===== src/rtl/mul_float_pipe.sv =====
// Three-stage IEEE-754 style multiplier: unpack/special, multiply, round/pack.
// Flush-to-zero on inputs and underflow; REQ/BUSY handshake on both sides.
module mul_float_pipe #(
  parameter int P_EXP = 8,
  parameter int P_MAN = 23,
  parameter int P_TAG = 4
) (
  input  logic                     iCLOCK,
  input  logic                     inRESET,
  input  logic                     iRESET_SYNC,
  input  logic                     iDATA_REQ,
  output logic                     oDATA_BUSY,
  input  logic [P_EXP+P_MAN:0]     iDATA_A,
  input  logic [P_EXP+P_MAN:0]     iDATA_B,
  input  logic [1:0]               iRMODE,
  input  logic [P_TAG-1:0]         iTAG,
  output logic                     oDATA_VALID,
  input  logic                     iDATA_BUSY,
  output logic [P_EXP+P_MAN:0]     oDATA,
  output logic [3:0]               oFLAGS,
  output logic [P_TAG-1:0]         oTAG
);

  localparam int W  = 1 + P_EXP + P_MAN;
  localparam int EW = P_EXP + 2;
  localparam int PW = 2 * P_MAN + 2;
  localparam int MW = P_MAN + 1;

  localparam logic [EW-1:0] BIAS  = EW'((1 << (P_EXP - 1)) - 1);
  localparam logic [EW-1:0] EMAXE = EW'((1 << P_EXP) - 1);
  localparam logic [P_EXP-1:0] EONE = '1;
  localparam logic [W-1:0] QNAN =
    {1'b0, {P_EXP{1'b1}}, 1'b1, {(P_MAN-1){1'b0}}};
  localparam logic [W-2:0] INFM = {{P_EXP{1'b1}}, {P_MAN{1'b0}}};
  localparam logic [W-2:0] MAXM =
    {{(P_EXP-1){1'b1}}, 1'b0, {P_MAN{1'b1}}};

  logic stall, acc;

  logic             v1_q, v2_q, v3_q;
  logic             sg1_q, sg2_q;
  logic [EW-1:0]    e1_q, e2_q;
  logic [MW-1:0]    ma1_q, mb1_q;
  logic [PW-1:0]    prod2_q;
  logic             sp1_q, sp2_q;
  logic [W-1:0]     spv1_q, spv2_q;
  logic [3:0]       spf1_q, spf2_q;
  logic [1:0]       rm1_q, rm2_q;
  logic [P_TAG-1:0] tag1_q, tag2_q, tag_q;
  logic [W-1:0]     data_q;
  logic [3:0]       flg_q;

  assign stall       = v3_q && iDATA_BUSY;
  assign acc         = iDATA_REQ && !stall;
  assign oDATA_BUSY  = stall;
  assign oDATA_VALID = v3_q;
  assign oDATA       = data_q;
  assign oFLAGS      = flg_q;
  assign oTAG        = tag_q;

  // S1: unpack and classify
  logic             sa, sb, sg_d;
  logic [P_EXP-1:0] ea, eb;
  logic [P_MAN-1:0] ma, mb;
  logic             za, zb, ia, ib, na, nb, sna, snb;
  logic             sp_d;
  logic [W-1:0]     spv_d;
  logic [3:0]       spf_d;
  logic [EW-1:0]    e_d;

  assign {sa, ea, ma} = iDATA_A;
  assign {sb, eb, mb} = iDATA_B;
  assign sg_d = sa ^ sb;
  assign za   = (ea == '0);
  assign zb   = (eb == '0);
  assign ia   = (ea == EONE) && (ma == '0);
  assign ib   = (eb == EONE) && (mb == '0);
  assign na   = (ea == EONE) && (ma != '0);
  assign nb   = (eb == EONE) && (mb != '0);
  assign sna  = na && !ma[P_MAN-1];
  assign snb  = nb && !mb[P_MAN-1];
  assign e_d  = {2'b00, ea} + {2'b00, eb} - BIAS;

  always_comb begin
    sp_d  = 1'b1;
    spv_d = QNAN;
    spf_d = 4'b0000;
    if (na || nb) begin
      spf_d = (sna || snb) ? 4'b1000 : 4'b0000;
    end else if ((ia && zb) || (ib && za)) begin
      spf_d = 4'b1000;
    end else if (ia || ib) begin
      spv_d = {sg_d, INFM};
    end else if (za || zb) begin
      spv_d = {sg_d, {(W-1){1'b0}}};
    end else begin
      sp_d = 1'b0;
    end
  end

  // S2: mantissa product
  logic [PW-1:0] prod_d;
  assign prod_d = {{MW{1'b0}}, ma1_q} * {{MW{1'b0}}, mb1_q};

  // S3: normalise, round, pack
  logic [PW-2:0]    n;
  logic [EW-1:0]    e_n, e_r;
  logic [P_MAN-1:0] kept, man_f;
  logic             g, st, inc, carry, ovf, unf;
  logic [MW-1:0]    mant_r;
  logic [W-1:0]     res_d;
  logic [3:0]       flg_d;

  assign n      = prod2_q[PW-1] ? prod2_q[PW-2:0]
                                : {prod2_q[PW-3:0], 1'b0};
  assign e_n    = e2_q + {{(EW-1){1'b0}}, prod2_q[PW-1]};
  assign kept   = n[PW-2:MW];
  assign g      = n[P_MAN];
  assign st     = |n[P_MAN-1:0];
  assign mant_r = {1'b0, kept} + {{P_MAN{1'b0}}, inc};
  assign carry  = mant_r[P_MAN];
  assign man_f  = carry ? '0 : mant_r[P_MAN-1:0];
  assign e_r    = e_n + {{(EW-1){1'b0}}, carry};
  assign ovf    = $signed(e_r) >= $signed(EMAXE);
  assign unf    = e_r[EW-1] || (e_r == '0);

  always_comb begin
    inc = 1'b0;
    unique case (rm2_q)
      2'b00:   inc = g && (st || kept[0]);
      2'b01:   inc = 1'b0;
      2'b10:   inc = (g || st) && !sg2_q;
      default: inc = (g || st) && sg2_q;
    endcase
  end

  always_comb begin
    res_d = {sg2_q, e_r[P_EXP-1:0], man_f};
    flg_d = {3'b000, g || st};
    if (sp2_q) begin
      res_d = spv2_q;
      flg_d = spf2_q;
    end else if (ovf) begin
      flg_d = 4'b0101;
      unique case (rm2_q)
        2'b00:   res_d = {sg2_q, INFM};
        2'b01:   res_d = {sg2_q, MAXM};
        2'b10:   res_d = {sg2_q, sg2_q ? MAXM : INFM};
        default: res_d = {sg2_q, sg2_q ? INFM : MAXM};
      endcase
    end else if (unf) begin
      res_d = {sg2_q, {(W-1){1'b0}}};
      flg_d = 4'b0011;
    end
  end

  always_ff @(posedge iCLOCK or negedge inRESET) begin
    if (!inRESET) begin
      v1_q    <= 1'b0;
      v2_q    <= 1'b0;
      v3_q    <= 1'b0;
      sg1_q   <= 1'b0;
      sg2_q   <= 1'b0;
      e1_q    <= '0;
      e2_q    <= '0;
      ma1_q   <= '0;
      mb1_q   <= '0;
      prod2_q <= '0;
      sp1_q   <= 1'b0;
      sp2_q   <= 1'b0;
      spv1_q  <= '0;
      spv2_q  <= '0;
      spf1_q  <= '0;
      spf2_q  <= '0;
      rm1_q   <= '0;
      rm2_q   <= '0;
      tag1_q  <= '0;
      tag2_q  <= '0;
      tag_q   <= '0;
      data_q  <= '0;
      flg_q   <= '0;
    end else if (iRESET_SYNC) begin
      v1_q   <= 1'b0;
      v2_q   <= 1'b0;
      v3_q   <= 1'b0;
      tag_q  <= '0;
      data_q <= '0;
      flg_q  <= '0;
    end else if (!stall) begin
      v1_q <= acc;
      v2_q <= v1_q;
      v3_q <= v2_q;
      if (acc) begin
        sg1_q  <= sg_d;
        e1_q   <= e_d;
        ma1_q  <= {1'b1, ma};
        mb1_q  <= {1'b1, mb};
        sp1_q  <= sp_d;
        spv1_q <= spv_d;
        spf1_q <= spf_d;
        rm1_q  <= iRMODE;
        tag1_q <= iTAG;
      end
      if (v1_q) begin
        sg2_q   <= sg1_q;
        e2_q    <= e1_q;
        prod2_q <= prod_d;
        sp2_q   <= sp1_q;
        spv2_q  <= spv1_q;
        spf2_q  <= spf1_q;
        rm2_q   <= rm1_q;
        tag2_q  <= tag1_q;
      end
      if (v2_q) begin
        data_q <= res_d;
        flg_q  <= flg_d;
        tag_q  <= tag2_q;
      end
    end
  end

endmodule


===== config.mk =====
export PLATFORM = ihp-sg13g2
export DESIGN_NAME = mul_float_pipe
export DESIGN_NICKNAME = d
export VERILOG_FILES = /design/src/rtl/mul_float_pipe.sv
export SDC_FILE = /design/constraint.sdc
export NUM_CORES = 2
export LEC_CHECK = 0
export BUFFER_PORTS_ARGS = -buffer_cell sg13g2_buf_2
export CELL_PAD_IN_SITES_DETAIL_PLACEMENT = 1
export CELL_PAD_IN_SITES_GLOBAL_PLACEMENT = 1
export CORE_MARGIN = 35
export CORE_UTILIZATION = 54
export CTS_CLUSTER_DIAMETER = 80
export CTS_CLUSTER_SIZE = 8
export DETAILED_ROUTE_END_ITERATION = 6
export PLACE_DENSITY_LB_ADDON = 0.15
export SLEW_MARGIN = 30
export SYNTH_ARGS = -nofsm -noshare
export SYNTH_HDL_FRONTEND = slang
export SYNTH_SLANG_ARGS = --single-unit

===== constraint.sdc =====
create_clock -name iCLOCK -period 9.7 [get_ports iCLOCK]
set_clock_uncertainty 0.15 [all_clocks]
set_input_delay 1.94 -clock iCLOCK [delete_from_list [all_inputs] [get_ports iCLOCK]]
set_output_delay 1.94 -clock iCLOCK [all_outputs]
set_load 0.01 [all_outputs]

After elaboration in Yosys (flattened, before gate mapping):

Cells that the tools add are included.

* register bits after elaboration: 247
* output and inout port bits: 42
* logic and storage cells: 114

* eq/ne operators: 5
* add/subtract/negate cells: 5
* $mul: 1
* mux-type cells: 38
* bitwise gates (word level): 3
* reduce and logical (&&, ||, !) cells: 38
* order comparisons: 1

Operators with widths (number)
* 2-to-1 mux 32 bit: 8
* case mux 24 bit (3 select lines): 1
* 2-to-1 mux 31 bit: 2
* multiplier 24 x 24 -> 48 bit: 1
* 2-to-1 mux 24 bit: 2
* 2-to-1 mux 47 bit: 1
* logical NOT 23 bit: 2
* nonzero test 23 bit: 2
* 2-to-1 mux 4 bit: 10
* adder 23 x 1 -> 24 bit: 1
* 2-to-1 mux 23 bit: 1
* OR reduction 23 bit: 1
* adder 10 x 1 -> 10 bit: 2
* equality test 8 bit, second input constant: 2
* logical NOT 8 bit: 2
* logical AND 1 bit: 13
* >= comparator 10 x 9 -> 1 bit, second input constant: 1
* logical NOT 10 bit: 1
* 2-to-1 mux 1 bit: 10
* subtractor 9 x 7 -> 10 bit, second input constant: 1
* adder 8 x 8 -> 9 bit: 1
* logical OR 1 bit: 8
* AND reduction 3 bit: 2
* logical NOT 1 bit: 4
* 11 further kinds: 12

Depth between registers and ports, before layout:

* depth in word-level cells: 15
* mapped depth: 41
* depth with buffers taken out: 28

Worst setup path after synthesis:

OpenSTA, ideal clock, no wires.

* kind: register to register
* start: reg mb1_q[6]
* end: reg prod2_q[45]
* path slack: 5.180 ns
* arrival time: 4.244 ns
* stages on the path, launching flop included: 38
* cells stage by stage: dfrbpq_1 -> buf_8 -> buf_16 -> nand4_1 -> o21ai_1 -> xnor2_1 -> xnor2_1 -> o21ai_1 -> buf_2 -> and4_1 -> buf_1 -> or3_1 -> a221oi_1 -> xor2_1 -> xnor2_1 -> nand2b_2 -> a21oi_2 -> buf_4 -> (+2 left out) -> a221oi_1 -> a21o_1 -> buf_4 -> a221oi_1 -> o21ai_1 -> buf_2 -> a21o_1 -> a21o_1 -> a21o_1 -> buf_4 -> a21o_1 -> buf_2 -> a21oi_1 -> o21ai_1 -> a21oi_1 -> nor3_2 -> xor2_1 -> o21ai_1

* word-level cells in the longest chain between the ends: 1

Ends and longest elaborated chain
* start: declaration: RTL line 43 `logic [MW-1:0] ma1_q, mb1_q;`
* start signal: assignment: RTL line 197 `mb1_q <= {1'b1, mb};`
* multiplier 24 x 24 -> 48 bit: RTL line 103 `assign prod_d = {{MW{1'b0}}, ma1_q} * {{MW{1'b0}}, mb1_q};`
* end signal: assignment: RTL line 207 `prod2_q <= prod_d;`
* end: declaration: RTL line 44 `logic [PW-1:0] prod2_q;`

Every way passes these cells.
A chain may end at the register's enable or synchronous reset.

Final worst setup path:

* start: reg prod2_q[47]
* end: reg data_q[21] (netlist: oDATA[21])

* word-level cells in the longest chain between the ends: 15

Ends and longest elaborated chain
* branches (longest 10 deep; another with adder 23 x 1 -> 24 bit)
* 2-to-1 mux 31 bit *: RTL line 143 `end else if (ovf) begin`
* 2-to-1 mux 32 bit *: RTL line 140 `if (sp2_q) begin`
* 2-to-1 mux 32 bit *: RTL line 214 `if (v2_q) begin`
* 2-to-1 mux 32 bit *: RTL line 189 `end else if (!stall) begin`
* 2-to-1 mux 32 bit *: RTL line 182 `end else if (iRESET_SYNC) begin`
* end signal: assignment: RTL line 215 `data_q <= res_d;`
* end: declaration: RTL line 50 `logic [W-1:0] data_q;`

Mark *: on every way between the ends. The select of a mux whose other input is x is not followed.

==> flow_summary.json <==
{
  "clk_pin_slew_ns": 0.03,
  "core_mm2": 0.1143,
  "period_share_pct": 62.85,
  "startpoint_type": "flop",
  "cap_viol_max_count": 0,
  "cts.sinks": 182,
  "synth_flop_cell": "dfrbpq_1",
  "cp_top_family": "simple AND/OR/NAND/NOR gates",
  "yosys-top-cells-area": "xnor2_1 20%, dfrbpq_1 14%, nand2_1 12%, o21ai_1 8.2%, xor2_1 6.0%",
  "status": "complete, but fails checks",
  "cp_num_buf_inv": 3,
  "htree_levels": 5,
  "slew_viol_final": 0,
  "holdCritPathClass": "flop to flop",
  "clock_latency_ns": 0.31,
  "gp_congestion": 0.5186,
  "crit_fanout": 8,
  "grt_pass1_wl_um": 243200,
  "finalWirelength_um": 159000,
  "vias_per_cell": 6.541,
  "multiInputGateArea_mm2": 0.04752,
  "slew_headroom_pct": 68.40,
  "min_period_ns": 6.097,
  "dr_wl_metal4_um": 8077,
  "syn_area_mm2": 0.06248,
  "wl_per_cell_um": 29.27,
  "area_growth_pct": 1.150,
  "setup_viol": 0,
  "wl_metal2_um": 83860,
  "fillerInstances": 8804,
  "first_iter_violations": 2148,
  "syn_area_per_cell_um2": 11.55,
  "track_usage_pct": 12.01,
  "netlist_instances": 5411,
  "yosys.area.top_type": "xnor2_1",
  "yosysSeqAreaShare_pct": 14.27,
  "finalSetupTns_ns": 0,
  "fin_nets": 5500,
  "dr_wl_metal3_um": 67030,
  "io_pins": 117,
  "overflow": 0,
  "synth_cell_types": 39,
  "yosys_warnings": 1,
  "rsz0062_at_grt": "false",
  "place.detailed.hpwl_um": 132800,
  "criticalPathCategory": "flop to flop",
  "yosys-top-cells-count": "1000 x nand2_1, 844 x xnor2_1, 566 x o21ai_1",
  "fanout_violations": 1,
  "slowest_delay_ns": 0.45,
  "antenna_cells": 0,
  "grt_pass1_vias": 35120,
  "worstMarginPinSlew_ns": 0.7923,
  "clk_path_buf_depth": 3,
  "cts_tree": "built",
  "drive_above_1_share_pct": 3.571,
  "syn_nets": 5486,
  "synth_top_area_share_pct": 19.61,
  "worstPathRequired_ns": 9.72,
  "yosysMostFrequentCell": "nand2_1",
  "antenna_found_initial": 0,
  "max_freq_mhz": 164.0,
  "die_h_um": 410.2,
  "root_buffer": "buf_16",
  "hold_violations": 0,
  "drt-pass1-iter-count": 5,
  "dieWidth_um": 410.2,
  "num_rows": 89,
  "port_buffers": 116,
  "rrSetupSlack_ns": 3.60,
  "cts_resized": 0,
  "grt_max_degree": 17,
  "drc": 0,
  "slowest_stage": "a221oi_1",
  "seqCellArea_mm2": 0.008916,
  "die-area_mm2": 0.1682,
  "violations": "max-fanout violations",
  "vias": 35540,
  "crit_arrival_ns": 6.11,
  "numCtsBuffers": 49,
  "synth_seq_cells": 182,
  "end_kind": "flop",
  "antenna_left": 0,
  "start_util_pct": 54.65,
  "tapCellCount": 0,
  "cts_setup_buffers": 0,
  "postCtsHoldBufs": 0
}
[worst min-delay path: cells and delay by family (launching register included)]
kind / cells / cell delay, ns
flops: 1 / 0.17
compound gates: 1 / 0.04
simple gates: 1 / 0.03
[final cells by class]
cell class                      count  share of cell area [%]
Inverter                          158                   1.369
Multi-Input combinational cell   4564                   75.19
Clock inverter                     10                 0.08613
Timing Repair Buffer              470                   5.730
Clock buffer                       49                   3.517
Sequential cell                   182                   14.11
[through the flow]
step | instance area (um^2) | cells | hold slack [ns] | setup WS, ns | util (%)
after floorplan | 62480 | 5411 | 0.1121 | 5.180 | -
after global placement | 60920 | 5374 | 0.1221 | 3.879 | 53.29
after detailed placement | 60920 | 5374 | 0.1249 | 3.650 | 53.29
after CTS | 63200 | 5433 | 0.1314 | 3.617 | 55.28
after global routing | 63200 | 5433 | 0.1491 | 3.050 | 55.28
final | 63200 | 5433 | 0.1282 | 3.603 | 55.28
[path summary, 6_finish.rpt]
check | startpoint | end | cells after the start
setup / recovery | prod2_q[47] | oDATA[21] | 29
hold / removal | oDATA[15] | oDATA[15] | 2
setup reg to reg | prod2_q[47] | oDATA[21] | 29
hold reg to reg | oDATA[15] | oDATA[15] | 2
max in group asynchronous | inRESET | prod2_q[5] | 7
min in group asynchronous | inRESET | oDATA[26] | 1
[layer usage]
layer	global-route usage, %	share of wire [%]
Metal3	18.43	42
Metal5	0	0.038
Metal2	30.20	53
Metal4	0.6015	5.1
[logic make-up after synthesis]
logic type	count (synthesis)	share of synthesized area (%)
compound gates	1174	18.59
xor+xnor	1102	25.60
buf+inv	665	9.677
flops	182	14.27
mux	103	2.991
simple gates	2185	28.86
[flip-flops by register name, indices dropped and copies added, names as in the netlist, 3 cells and up]
register and cells:
spv1_q 3, tag1_q 4, spv2_q 3, oTAG 4, ma1_q 24, oFLAGS 4, e2_q 10, prod2_q 48
mb1_q 23, oDATA 32, e1_q 10, tag2_q 4
[placed cells by master, fill, tap and decap left out, drive strengths merged]
master,synthesis,routed
nand4,92,92
or4,4,4
nor2,338,338
xor2,258,258
nor3,53,53
dfrbpq,182,182
nor2b,102,102
mux2,103,103
a21o,121,121
buf,507,519
or3,9,9
a221oi,50,50
xnor2,844,844
and4,20,20
nand3,81,81
a21oi,312,312
nand2b,107,107
nor4,28,28
or2,138,138
o21ai,566,566
inv,158,168
nand3b,23,23
and3,22,22
nand2,1009,1009
a22oi,125,125
and2,159,159
Power is not shown: default switching activity piles up to over one toggle a cycle in this logic, so the estimate is an artifact.
